`src/rtl/minterm_pkg.sv`:
```
// rtl/minterm_pkg.sv - shared types and constants for the minterm scan sequencer
package minterm_pkg;

  localparam int N_IN    = 4;
  localparam int N_CODES = 2 ** N_IN;

  typedef enum logic [1:0] {
    IDLE   = 2'd0,
    DRIVE  = 2'd1,
    SAMPLE = 2'd2,
    DONE   = 2'd3
  } scan_state_t;

endpackage

```
`src/rtl/minterm_scan_ctrl.sv`:
```
// rtl/minterm_scan_ctrl.sv - sweeps all input codes into a 4-input function unit
// and checks its SOP/POS outputs against an expected minterm mask
module minterm_scan_ctrl
  import minterm_pkg::*;
#(
  parameter int N_IN          = 4,
  parameter int SETTLE_CYCLES = 1
) (
  input  logic                 clk,
  input  logic                 areset,
  input  logic                 start,
  input  logic                 abort,
  input  logic [2**N_IN-1:0]   care_mask,
  input  logic [2**N_IN-1:0]   expect_mask,
  input  logic                 out_sop,
  input  logic                 out_pos,
  output logic                 a,
  output logic                 b,
  output logic                 c,
  output logic                 d,
  output logic                 busy,
  output logic                 done,
  output logic                 pass,
  output logic [N_IN:0]        err_count,
  output logic [N_IN-1:0]      fail_idx,
  output logic [2**N_IN-1:0]   tt_sop,
  output logic [2**N_IN-1:0]   tt_pos
);

  localparam int NC = 2 ** N_IN;
  localparam int CW = (SETTLE_CYCLES > 1) ? $clog2(SETTLE_CYCLES) : 1;
  localparam logic [CW-1:0]   CNT_LAST = CW'(SETTLE_CYCLES - 1);
  localparam logic [N_IN-1:0] IDX_LAST = N_IN'(NC - 1);

  scan_state_t       state;
  logic [N_IN-1:0]   idx;
  logic [CW-1:0]     cnt;
  logic [NC-1:0]     care_q;
  logic [NC-1:0]     exp_q;
  logic              mism;

  // idx is parked at 0 outside a sweep, so the unit sees code 0 while idle
  assign {a, b, c, d} = idx[3:0];
  assign busy = (state == DRIVE) || (state == SAMPLE);
  assign mism = care_q[idx] & ((out_sop != exp_q[idx]) | (out_pos != exp_q[idx]));

  always_ff @(posedge clk or posedge areset) begin
    if (areset) begin
      state     <= IDLE;
      idx       <= '0;
      cnt       <= '0;
      care_q    <= '0;
      exp_q     <= '0;
      done      <= 1'b0;
      pass      <= 1'b0;
      err_count <= '0;
      fail_idx  <= '0;
      tt_sop    <= '0;
      tt_pos    <= '0;
    end else begin
      done <= 1'b0;
      case (state)
        IDLE: begin
          if (start) begin
            care_q    <= care_mask;
            exp_q     <= expect_mask;
            tt_sop    <= '0;
            tt_pos    <= '0;
            err_count <= '0;
            fail_idx  <= '0;
            idx       <= '0;
            cnt       <= '0;
            state     <= DRIVE;
          end
        end
        DRIVE: begin
          if (abort) begin
            idx   <= '0;
            state <= IDLE;
          end else if (cnt == CNT_LAST) begin
            state <= SAMPLE;
          end else begin
            cnt <= cnt + 1'b1;
          end
        end
        SAMPLE: begin
          // abort wins over the capture so a partial sweep never records this code
          if (abort) begin
            idx   <= '0;
            state <= IDLE;
          end else begin
            tt_sop[idx] <= out_sop;
            tt_pos[idx] <= out_pos;
            if (mism) begin
              err_count <= err_count + 1'b1;
              if (err_count == '0) fail_idx <= idx;
            end
            if (idx == IDX_LAST) begin
              idx   <= '0;
              state <= DONE;
            end else begin
              idx   <= idx + 1'b1;
              cnt   <= '0;
              state <= DRIVE;
            end
          end
        end
        DONE: begin
          done  <= 1'b1;
          pass  <= (err_count == '0);
          state <= IDLE;
        end
        default: state <= IDLE;
      endcase
    end
  end

endmodule

```
`config.mk`:
```
export PLATFORM = ihp-sg13g2
export DESIGN_NAME = minterm_scan_ctrl
export DESIGN_NICKNAME = d
export VERILOG_FILES = /design/src/rtl/minterm_pkg.sv /design/src/rtl/minterm_scan_ctrl.sv
export SDC_FILE = /design/constraint.sdc
export NUM_CORES = 1
export LEC_CHECK = 0
export BUFFER_PORTS_ARGS = -buffer_cell sg13g2_buf_2
export CORE_MARGIN = 25
export CORE_UTILIZATION = 60
export DETAILED_ROUTE_END_ITERATION = 10
export PLACE_DENSITY = 0.92
export SLEW_MARGIN = 20
export SYNTH_ARGS = -nofsm -noshare
export SYNTH_HDL_FRONTEND = slang
export SYNTH_SLANG_ARGS = --single-unit
export TNS_END_PERCENT = 5
```
`constraint.sdc`:
```
create_clock -name clk -period 4.7 [get_ports clk]
set_input_delay 0.47 -clock clk [delete_from_list [all_inputs] [get_ports clk]]
set_output_delay 0.47 -clock clk [all_outputs]
set_load 0.005 [all_outputs]
```
* Yosys cells after proc, flatten, opt, wreduce, memory -nomap -nowiden
Index checks and enable logic that the tools add are counted.
** Word-level totals
- Register bits :: 82
- Input port bits :: 38
- Output and inout port bits :: 48
- Logic and storage cells :: 84
** Operators by class
- Add/subtract/negate cells :: 3
- $lt $le $gt $ge :: 2
- Eq/ne operators :: 14
- Muxes and demuxes :: 39
- Bitwise logic cells :: 2
- Reduce and logical (&&, ||, !) cells :: 13
** Operator list (count)
- $pmux 16 s2 :: 2
- $mux 16 :: 3
- $bwmux 16 :: 2
- $mux 4 :: 7
- $mux 5 :: 3
- $ne 2x2->1 const B :: 6
- $pmux 4 s3 :: 1
- $mux 2 :: 5
- $pmux 5 s2 :: 1
- $reduce_and 5->1 :: 2
- $mux 1 :: 9
- $bmux 1 s4 :: 2
- $pmux 2 s4 :: 1
- $pmux 4 s2 :: 1
- $reduce_and 3->1 :: 2
- $add 5x1->5 const B :: 1
- $logic_not 5->1 :: 1
- $lt 4x5->1 const B :: 1
- $add 4x1->4 const B :: 1
- $demux 1 s4 :: 1
- $eq 2x2->1 const B :: 2
- $eq 4x4->1 const B :: 1
- $ge 4x1->1 const B :: 1
- $reduce_and 2->1 :: 2
- 14 further kinds :: 15

* Depth between registers and ports, before layout
Gate-level depths: netlist of run 1.
- Depth after elaboration :: 8
- Depth in mapped cells :: 10
- Mapped depth without buffers :: 6

* Worst setup path before layout of run 1
OpenSTA, ideal clock, no wires.
- Path type :: in2reg
- Start :: input abort
- End :: register err_count[0]
- Setup time :: 127 ps
- Arrival time :: 1506 ps
- Data required time :: 4573 ps
- Slack :: 3066 ps
- Stages on the path :: 10
- Buffers on the path :: 4
- Cells stage by stage :: buf_2 -> nand2b_1 -> a21o_1 -> buf_2 -> nor4_1 -> a22oi_1 -> buf_4 -> buf_2 -> or4_1 -> o21ai_1
** On the way
- Longest elaborated chain between the ends :: 2
** RTL lines
- start, declared :: line minterm_scan_ctrl.sv:12 : input logic abort,
- $ne 2x2->1 (no line)
- $reduce_and 4->1 (no line)
- end signal, assigned :: line minterm_scan_ctrl.sv:95 : err_count <= err_count + 1'b1;
- end, declared :: line minterm_scan_ctrl.sv:24 : output logic [N_IN:0] err_count,
No other way between the ends.
A chain may end at the register's enable or synchronous reset.

* Worst setup path in the final report of run 1
- Start :: register idx[1]
- End :: register fail_idx[3]
** On the way
- Longest elaborated chain between the ends :: 7
- Elaborated cells between the ends (all ways) :: 10
- Those cells by class :: 3 x eq/ne; 4 x mux; 2 x bitwise; 1 x reduce/logical
** RTL lines
- start, declared :: line minterm_scan_ctrl.sv:36 : logic [N_IN-1:0] idx;
- start signal, assigned :: line minterm_scan_ctrl.sv:102 : idx <= idx + 1'b1;
- $bmux 1 s4 :: line minterm_scan_ctrl.sv:45 : assign mism = care_q[idx] & ((out_sop != exp_q[idx]) | (out_pos != exp_q[idx]));
- $mux 1 (not written as such) :: line minterm_scan_ctrl.sv:45
- $ne 1x1->1 :: line minterm_scan_ctrl.sv:45
- $or 1x1->1 :: line minterm_scan_ctrl.sv:45
- $and 1x1->1 * :: line minterm_scan_ctrl.sv:45
- $ne 2x2->1 (no line) *
- $reduce_and 5->1 (no line) *
- end signal, assigned :: line minterm_scan_ctrl.sv:96 : if (err_count == '0) fail_idx <= idx;
- end, declared :: line minterm_scan_ctrl.sv:25 : output logic [N_IN-1:0] fail_idx,
Every way passes the cells marked *; elsewhere a longest branch is shown, timed or not. The select of a mux whose other input is x is not followed.

==> results of run 1 <==
[cells by family after synthesis]
kind of cell	after synthesis	share of synthesized area (%)
flip-flops	81	54.2
AND/OR/NAND/NOR	167	20.8
buffers and inverters	35	4.07
AO/OA/AOI/OAI	55	6.99
multiplexers	54	13.9
[placed cells by master, fill, tap and decap left out, types with 2 or more instances in the layout]
cell type,count
nor2b_1,5
nand2b_1,10
or4_1,9
nand3b_1,3
nor4_1,4
o21ai_1,45
mux2_1,52
nor3_1,10
buf_1,45
nand4_1,18
and3_1,2
dfrbpq_1,81
buf_2,85
and2_1,21
buf_8,16
mux4_1,2
nor2_1,13
a21oi_1,5
or2_1,2
nand3_1,27
nand2_1,43
a22oi_1,3
a21o_1,2
inv_1,22
[sequential cells by signal (all words and copies together), names as in the netlist]
register   cells
state          2
pass           1
err_count      5
done           1
exp_q         16
fail_idx       4
care_q        16
tt_pos        16
tt_sop        16
idx            4
[metal layers]
layer   global-route usage, %  wire, um
Metal5                      0         0
Metal4                      0       563
Metal3                   11.9      6340
Metal2                   20.8      7940
[metrics by stage]
| stage | hold slack [ns] | utilization [%] | cells |
|---|---|---|---|
| finish | 0.287 | 74.2 | 526 |
| floorplan | 0.270 | - | 392 |
| CTS | 0.290 | 74.2 | 526 |
| global route | 0.294 | 74.2 | 526 |
| detailed placement | 0.281 | 70.1 | 494 |
| global placement | 0.278 | 70.1 | 494 |
[final timing paths]
check,slack [ns],endpoint,cells after the start,start
hold / removal,0.29,tt_sop[14],2,tt_sop[14]
max in group asynchronous,3.52,state[0],5,areset
min in group asynchronous,0.49,exp_q[10],2,areset
setup / recovery,2.82,fail_idx[3],10,idx[1]
hold reg to reg,0.29,tt_sop[14],2,tt_sop[14]
setup reg to reg,2.82,fail_idx[3],10,idx[1]
[cell type report]
type	count	area [sq um]
inverters	7	38.1
multi-input cells	276	3050
repair buffers	130	1100
fillers	475	3000
clock buffers	17	392
clock inverters	15	81.6
flip-flops and latches	81	3970
[worst min-delay path: stages (launching register included)]
cell	delay [ns]
dfrbpq_1	0.18
nand3_1	0.04
o21ai_1	0.04
[report_power, final]
group,switching [mW],internal [mW]
clock network,0.183,0.266
registers,0.0290,1.02
logic,0.0824,0.0922
total,0.294,1.38
==> results.json, run 1 <==
{
  "finalCritPeriodShare_pct": 40.1,
  "ant_nets": 0,
  "drtIter0Drc": 341,
  "drv_fanout": 1,
  "ir_drop_mv": 3.61,
  "clock_sinks": 81,
  "fin_skew_ns": 0.00489,
  "ys.flop_type": "dfrbpq_1",
  "syn_nets": 430,
  "tns_ns": 0,
  "crit_path_end_kind": "flip-flop",
  "via_per_inst": 6.48,
  "cts_root_buf": "buf_4",
  "drive_above_1_share_pct": 19.4,
  "grt_overflow_total": 0,
  "crit_chain": "buf_1 -> buf_1 -> mux2_1 -> nor3_1 -> nor4_1 -> a22oi_1 -> buf_1 -> buf_1 -> or4_1 -> nand4_1",
  "clk-insertion-delay-late_ns": 0.33,
  "slew_violations": 0,
  "initial_core_util_pct": 62.9,
  "die_x_um": 160,
  "ios": 86,
  "maxCapViolations": 0,
  "arrival_ns": 2.08,
  "die_area_sq_um": 25700,
  "start_kind": "flip-flop",
  "synthCells": 392,
  "grt_antenna_before_repair": 0,
  "grt_pass1_wl_mm": 23.3,
  "power.leakage_nw": 252,
  "cp_max_fo": 8,
  "crit_buf_inv": 4,
  "first_pass_iters": 4,
  "critical_path_required_ns": 4.90,
  "cts_resized": 0,
  "crit_slowest_cell": "dfrbpq_1",
  "finalInstanceArea_sq_um": 8630,
  "num_rows": 28,
  "path_delay_family": "buffers and inverters",
  "die_h_um": 160,
  "layout_setup_ws_ns": 2.82,
  "n_antenna_cell": 0,
  "cts_setup_buffers": 0,
  "clockBufferDepth": 2,
  "powerDensity_nw_per_um2": 194,
  "hpwl_mm": 11.7,
  "portBuffers": 85,
  "critPathMostFrequentCell": "buf_1",
  "place_congestion": 0.531,
  "grt_usage_pct": 7.91,
  "syn_to_final_growth_pct": 17.9,
  "fin_crit_ns": 1.88,
  "setup_viol": 0,
  "run_status": "finished, violations left",
  "num_vias": 3408,
  "dp_slack_ns": 2.82,
  "drc": 0,
  "total_power_mw": 1.67,
  "coreArea_sq_um": 11600,
  "yosys_warnings": 1,
  "nets": 551,
  "synth_seq_area_share_pct": 54.2,
  "slowest_delay_ns": 0.21,
  "violations": "fanout limit",
  "synthTopCellsByArea": "dfrbpq_1 (54%), mux2_1 (13%), o21ai_1 (5.6%), nand2_1 (4.3%), nand3_1 (3.3%)",
  "synth.most_common_cell": "dfrbpq_1",
  "synth_common_cells": "dfrbpq_1 (81), mux2_1 (52), o21ai_1 (45)",
  "hold_violations": 0,
  "cts_hold_buf": 0,
  "ys_types": 25,
  "wl_per_cell_um": 28.2,
  "worstMarginPinSlew_ns": 0.386,
  "cts_made_buffers": 17,
  "grt_start_max_net_pins": 17,
  "taps": 0,
  "syn_avg_cell_area_sq_um": 18.7,
  "drt_wl_total_mm": 14.8,
  "cts_tree": "done",
  "syn-cell-area_sq_um": 7320,
  "min_path_type": "flip-flop to flip-flop",
  "htreeDepth": 4,
  "clk_pin_slew_worst_paths_ns": 0.04,
  "first_global_vias": 3435,
  "synth_seq_cells": 81,
  "max_clock_freq_mhz": 531,
  "relSlewSlack_pct": 84.6,
  "rsz0062_at_grt": "no",
  "yosysTopAreaCell": "dfrbpq_1",
  "yosysTopAreaCellShare_pct": 54.2,
  "critPathKind": "flip-flop to flip-flop",
  "dpl-instance-area_sq_um": 8160
}
No activity file was read; power rests on OpenSTA's default activity.
==> run 2, diff against run 1 <==
ABC_AREA = 1   (was not set)
CORE_UTILIZATION = 50   (was 60)
PLACE_DENSITY = 0.82   (was 0.92)
clock period = 1.5 ns   (was 4.7 ns; I/O delays follow)
==> run 2 against run 1 <==
The run still ends with fanout limit unresolved. Setup slack worse by 2.7 ns. Die area rose by 9.9%. Maximum frequency increased by 34%. Design area increased by 4.1%. Power grew to 3.4 times the previous value. Clock power rose to 3.2 times the previous value. Clock-buffer cell count unchanged. Critical path depth increased by 4. Area after synthesis decreased by 4.5%. Combinational power grew to 4.6 times the previous value. Largest cell class unchanged. Highest routed layer is now Metal5.
==> results.json, run 2 <==
{
  "final_common_cell": "nand2_1",
  "clockBufferDepth": 2,
  "muxShareOfSynthArea_pct": 8.31,
  "drc": 0,
  "min_path_type": "input pin to flip-flop",
  "num_rows": 30,
  "initial_core_util_pct": 52.4,
  "syn_nets": 454,
  "crit_slowest_cell": "dfrbpq_2",
  "slowest_delay_ns": 0.23,
  "n_antenna_cell": 0,
  "crit_buf_inv": 2,
  "synth.most_common_cell": "nand2_1",
  "ios": 86,
  "fin_crit_ns": 1.41,
  "die_h_um": 168,
  "finalInstanceArea_sq_um": 8980,
  "clock_sinks": 81,
  "drv_fanout": 1,
  "routed-wl-metal3_mm": 6.65,
  "critPathKind": "flip-flop to flip-flop",
  "critical_path_required_ns": 1.70,
  "yosysTopAreaCellShare_pct": 56.8,
  "die_x_um": 168,
  "synth_seq_cells": 81,
  "powerDensity_nw_per_um2": 629,
  "htreeDepth": 4,
  "worstMarginPinSlew_ns": 0.232,
  "multi_input_area_sq_um": 2680,
  "drive_above_1_share_pct": 21.7,
  "critPathMostFrequentCell": "nand2_1",
  "syn_avg_cell_area_sq_um": 16.8,
  "num_vias": 3402,
  "first_pass_iters": 4,
  "grt_start_max_net_pins": 17,
  "ys.flop_type": "dfrbpq_1",
  "clk-insertion-delay-late_ns": 0.33,
  "grt_pass1_wl_mm": 23.0,
  "nets": 623,
  "grt_overflow_total": 0,
  "setup_viol": 0,
  "power.leakage_nw": 339,
  "fin_skew_ns": 0.00382,
  "first_global_vias": 3439,
  "wl_per_cell_um": 25.2,
  "drtIter0Drc": 215,
  "seqCellArea_sq_um": 3970,
  "synth-simple-area-share_pct": 22.4,
  "cts_made_buffers": 17,
  "top_layer": "Metal5",
  "switchingPower_mw": 1.13,
  "synth_seq_area_share_pct": 56.8,
  "dpl-instance-area_sq_um": 7930,
  "rsz0062_at_grt": "no",
  "crit_path_end_kind": "flip-flop",
  "via_per_inst": 5.69,
  "taps": 0,
  "grt_antenna_before_repair": 0,
  "power_frac_comb_pct": 14.3,
  "synth_common_cells": "nand2_1 (102), dfrbpq_1 (81), nor2_1 (50)",
  "synth-compound-area-share_pct": 7.63,
  "grt_usage_pct": 7.19,
  "ys_types": 22,
  "maxCapViolations": 0,
  "cp_max_fo": 8,
  "synthTopCellsByArea": "dfrbpq_1 (57%), nand2_1 (11%), mux2_1 (8.3%), nor2_1 (5.2%), o21ai_1 (4.8%)",
  "max_clock_freq_mhz": 712,
  "synthCells": 416,
  "start_kind": "flip-flop",
  "slew_violations": 0,
  "die_area_sq_um": 28300,
  "hpwl_mm": 11.5,
  "synth_comb_area_leader": "simple AND/OR/NAND/NOR gates",
  "arrival_ns": 1.61,
  "violations": "fanout limit",
  "fillCellCount": 617,
  "finalCritPeriodShare_pct": 93.7,
  "yosysTopAreaCell": "dfrbpq_1",
  "syn_to_final_growth_pct": 28.5,
  "place_congestion": 0.524,
  "clk_pin_slew_worst_paths_ns": 0.03,
  "seqPwrFrac_pct": 60.7,
  "run_status": "finished, violations left",
  "final_cell_mix": "nand2_1 (102), buf_2 (92), dfrbpq_1 (79)",
  "ant_nets": 0,
  "internal_power_mw": 4.52,
  "synthXorXnorAreaFrac_pct": 0,
  "swShare_pct": 19.9,
  "path_delay_family": "simple AND/OR/NAND/NOR gates",
  "metal2_length_mm": 7.91,
  "relSlewSlack_pct": 90.8,
  "crit_chain": "buf_1 -> nor2_2 -> nand2_1 -> nand2_1 -> nor2_1 -> nor2_1 -> nor2_1 -> nand2_1 -> nand2_1 -> nand3_1 -> nand2_2 -> buf_8 -> nand2_1 -> o21ai_1",
  "syn-cell-area_sq_um": 6990,
  "yosys_warnings": 1,
  "coreArea_sq_um": 13300,
  "ir_drop_mv": 9.09,
  "hold_violations": 0,
  "clkPwrFrac_pct": 25.1,
  "drt_wl_total_mm": 15.1,
  "tns_ns": 0,
  "wl_metal4_um": 475,
  "cts_tree": "done",
  "cts_root_buf": "buf_4",
  "portBuffers": 85
}
-- run 2: power by group through the flow --
stage               clock network [mW]  registers (mW)  logic, mW
floorplan                            0            3.40      0.527
global placement                     0            3.45      0.698
finish                            1.42            3.42      0.806
CTS                               1.44            3.42      0.767
detailed placement                   0            3.45      0.723
global route                      1.53            3.45      0.895
-- run 2: layout make-up --
class	count	area share (%)
clock buffers	17	4.36
clock inverters	15	0.909
inverters	32	2.14
multi-input cells	290	29.8
flip-flops and latches	81	44.2
repair buffers	163	18.5
-- run 2: repair_timing --
item,in CTS,in global routing
setup endpoints to repair,0,8
setup buffers,0,3
gates resized for setup,0,9
hold buffers,25,7
hold endpoints to repair,25,7
-- run 2: final timing paths --
kind	start	to	slack, ns	cells past startpoint
setup / recovery	idx[0]	err_count[2]	0.09	14
hold / removal	abort	state[1]	0.05	3
setup reg to reg	idx[0]	err_count[2]	0.09	14
hold reg to reg	tt_pos[2]	tt_pos[2]	0.29	2
max in group asynchronous	areset	exp_q[5]	0.95	4
min in group asynchronous	areset	care_q[11]	0.09	2
-- run 2: metal layers --
metal   track usage, %  up-vias
Metal1               -     1771
Metal2            18.2     1545
Metal3            11.3       84
Metal4               0        2
Metal5               0        -
-- run 2: cells by family (layout without fill, tap and decap cells) --
| logic type | after synthesis | in the layout |
|---|---|---|
| simple gates | 200 | 200 |
| flops | 81 | 81 |
| compound gates | 58 | 58 |
| buf+inv | 45 | 227 |
| mux | 32 | 32 |
-- run 2: worst min-delay path, cell delays in order --
cell and delay [ns]:
buf_2 0.06, nor2_1 0.05, a21o_1 0.08
-- run 2: metrics by stage --
stage	worst slack [ns]	power [mW]	std cells	util (%)	hold WS (ns)
2_1_floorplan	0.304	3.92	416	-	0.274
3_3_place_gp	0.0635	4.14	531	59.5	0.277
3_5_place_dp	0.0196	4.18	531	59.5	0.282
4_1_cts	0.00265	5.63	588	66.1	0.000786
5_1_grt	0.0132	5.88	598	67.3	0.0311
6_report	0.0948	5.64	598	67.3	0.0493
==> run 3, diff against run 2 <==
BUFFER_PORTS_ARGS = not set   (was -buffer_cell sg13g2_buf_2)
CELL_PAD_IN_SITES_DETAIL_PLACEMENT = 1   (was not set)
CELL_PAD_IN_SITES_GLOBAL_PLACEMENT = 2   (was not set)
CORE_UTILIZATION = 36   (was 50)
DONT_BUFFER_PORTS = 1   (was not set)
PLACE_DENSITY = 0.8   (was 0.82)
==> run 3 against run 2 <==
The run still ends with fanout limit unresolved. Combinational power is essentially flat. Design area is 2.9% lower. Wire length increased by 6.7%. Largest cell class unchanged. Critical endpoint unchanged. Clock-buffer cell count unchanged.
==> results.json, run 3 (synthesis results as in run 2) <==
{
  "drive_above_1_share_pct": 9.94,
  "powerDensity_nw_per_um2": 757,
  "die_x_um": 189,
  "arrival_ns": 1.54,
  "switchingPower_mw": 1.29,
  "clockBufferDepth": 2,
  "cts_root_buf": "buf_8",
  "coreArea_sq_um": 18900,
  "min_path_type": "input pin to flip-flop",
  "ir_drop_mv": 17.4,
  "grt_overflow_total": 0,
  "first_global_vias": 3310,
  "total_power_mw": 6.60,
  "place_congestion": 0.509,
  "ant_nets": 0,
  "crit_path_end_kind": "flip-flop",
  "drv_fanout": 1,
  "first_pass_iters": 4,
  "hold_path_end": "tt_sop[1]",
  "r2r_start": "idx[1]",
  "max_clock_freq_mhz": 721,
  "grt_usage_pct": 6.11,
  "syn_to_final_growth_pct": 24.8,
  "seqPwrFrac_pct": 52.1,
  "num_rows": 36,
  "n_antenna_cell": 0,
  "setup_viol": 0,
  "violations": "fanout limit",
  "drt_wl_total_mm": 16.1,
  "dpl-instance-area_sq_um": 7180,
  "cts_made_buffers": 17,
  "tns_ns": 0,
  "via_per_inst": 5.91,
  "grt_start_max_net_pins": 17,
  "hold_ws_ns": 0.109,
  "power_frac_comb_pct": 12.2,
  "fin_crit_ns": 1.39,
  "slew_violations": 0,
  "final_common_cell": "nand2_1",
  "grt_antenna_before_repair": 0,
  "critPathKind": "flip-flop to flip-flop",
  "wl_per_cell_um": 30.7,
  "slowest_delay_ns": 0.24,
  "path_delay_family": "simple AND/OR/NAND/NOR gates",
  "swShare_pct": 19.6,
  "holdPathStages": 4,
  "clkPwrFrac_pct": 35.7,
  "crit_chain": "nor2_2 -> buf_8 -> nand2_1 -> nand2_1 -> nor2_1 -> nor2b_1 -> nor2_1 -> nand2_1 -> nand2_1 -> nand3_1 -> nand2_2 -> buf_8 -> nand2_1 -> o21ai_1",
  "grt_pass1_wl_mm": 24.3,
  "nets": 548,
  "portBuffers": 0,
  "cts_tree": "done",
  "seqCellArea_sq_um": 3970,
  "cp_max_fo": 8,
  "utilization_pct": 46.2,
  "num_vias": 3090,
  "rr_endpoint": "err_count[2]",
  "hold_violations": 0,
  "finalCritPeriodShare_pct": 92.5,
  "critical_path_required_ns": 1.66,
  "internal_power_mw": 5.31,
  "ios": 86,
  "multi_input_area_sq_um": 2700,
  "hpwl_mm": 12.2,
  "run_status": "finished, violations left",
  "fillCellCount": 1264,
  "fin_skew_ns": 0.00582,
  "htreeDepth": 4,
  "hp-start": "out_sop",
  "finalInstanceArea_sq_um": 8720,
  "start_kind": "flip-flop",
  "crit_buf_inv": 2,
  "power.leakage_nw": 647,
  "crit_slowest_cell": "dfrbpq_2",
  "die_h_um": 189,
  "maxCapViolations": 0,
  "die_area_sq_um": 35800,
  "drc": 0,
  "clk-insertion-delay-late_ns": 0.30,
  "worstMarginPinSlew_ns": 0.251,
  "drtIter0Drc": 92,
  "final_cell_mix": "nand2_1 (100), dfrbpq_1 (79), nor2_1 (47)",
  "initial_core_util_pct": 37.0,
  "reg2reg_depth": 14,
  "clk_pin_slew_worst_paths_ns": 0.03,
  "taps": 0,
  "relSlewSlack_pct": 90.0,
  "reg2reg_slack_ns": 0.11,
  "critPathMostFrequentCell": "nand2_1",
  "clock_sinks": 81
}
[run 3: cell types whose count changed in the layout (fill, tap and decap cells not counted), sizes merged]
cell	previous run	this run
buf	148	72
dlygate4sd3	32	33
[run 3: worst max path at each step]
| stage | start | to | slack, ns | cells past startpoint |
|---|---|---|---|---|
| floorplan | idx[0] | err_count[2] | 0.30 | 14 |
| global placement | idx[1] | err_count[4] | 0.07 | 13 |
| detailed placement | idx[1] | err_count[3] | 0.01 | 13 |
| CTS | idx[1] | err_count[2] | 0.01 | 13 |
| global route | idx[0] | err_count[2] | -0.02 | 15 |
| finish | idx[1] | err_count[2] | 0.11 | 14 |
[run 3: worst register-to-register path, delay by kind of cell, from the launching register on]
kind / cells / stage delay, ns
compound gates: 1 / 0.05
buf+inv: 2 / 0.20
flops: 1 / 0.24
simple gates: 11 / 0.76
[run 3: cell type report]
class	count	area share, %
clock buffers	17	8.59
clock inverters	15	0.936
inverters	32	2.21
multi-input cells	290	30.9
flip-flops and latches	81	45.5
repair buffers	88	11.8
[run 3: power by group through the flow]
stage	Combinational (mW)	Sequential, mW	Clock, mW
finish	0.807	3.44	2.36
global route	0.902	3.47	2.50
CTS	0.734	3.44	2.41
detailed placement	0.676	3.47	0
global placement	0.661	3.46	0
floorplan	0.527	3.40	0
[run 3: metal layers]
metal | vias up | wire length, um | track usage [%]
Metal1 | 1638 | - | -
Metal2 | 1438 | 8720 | 15.0
Metal3 | 14 | 7240 | 9.93
Metal4 | 0 | 94 | 0
Metal5 | - | 0 | 0
[run 3: repair_timing]
action | in CTS | in global routing
resized for setup | 0 | 13
endpoints found under the setup margin | 0 | 9
setup buffers | 0 | 11
endpoints found under the hold margin | 32 | 1
hold buffers | 32 | 1
[run 3: metrics by stage]
step                      setup WS [ns]  std cells
after floorplan                   0.304        416
after global placement           0.0715        447
after detailed placement         0.0130        447
after CTS                       0.00956        511
after global routing            -0.0177        523
final                             0.112        523
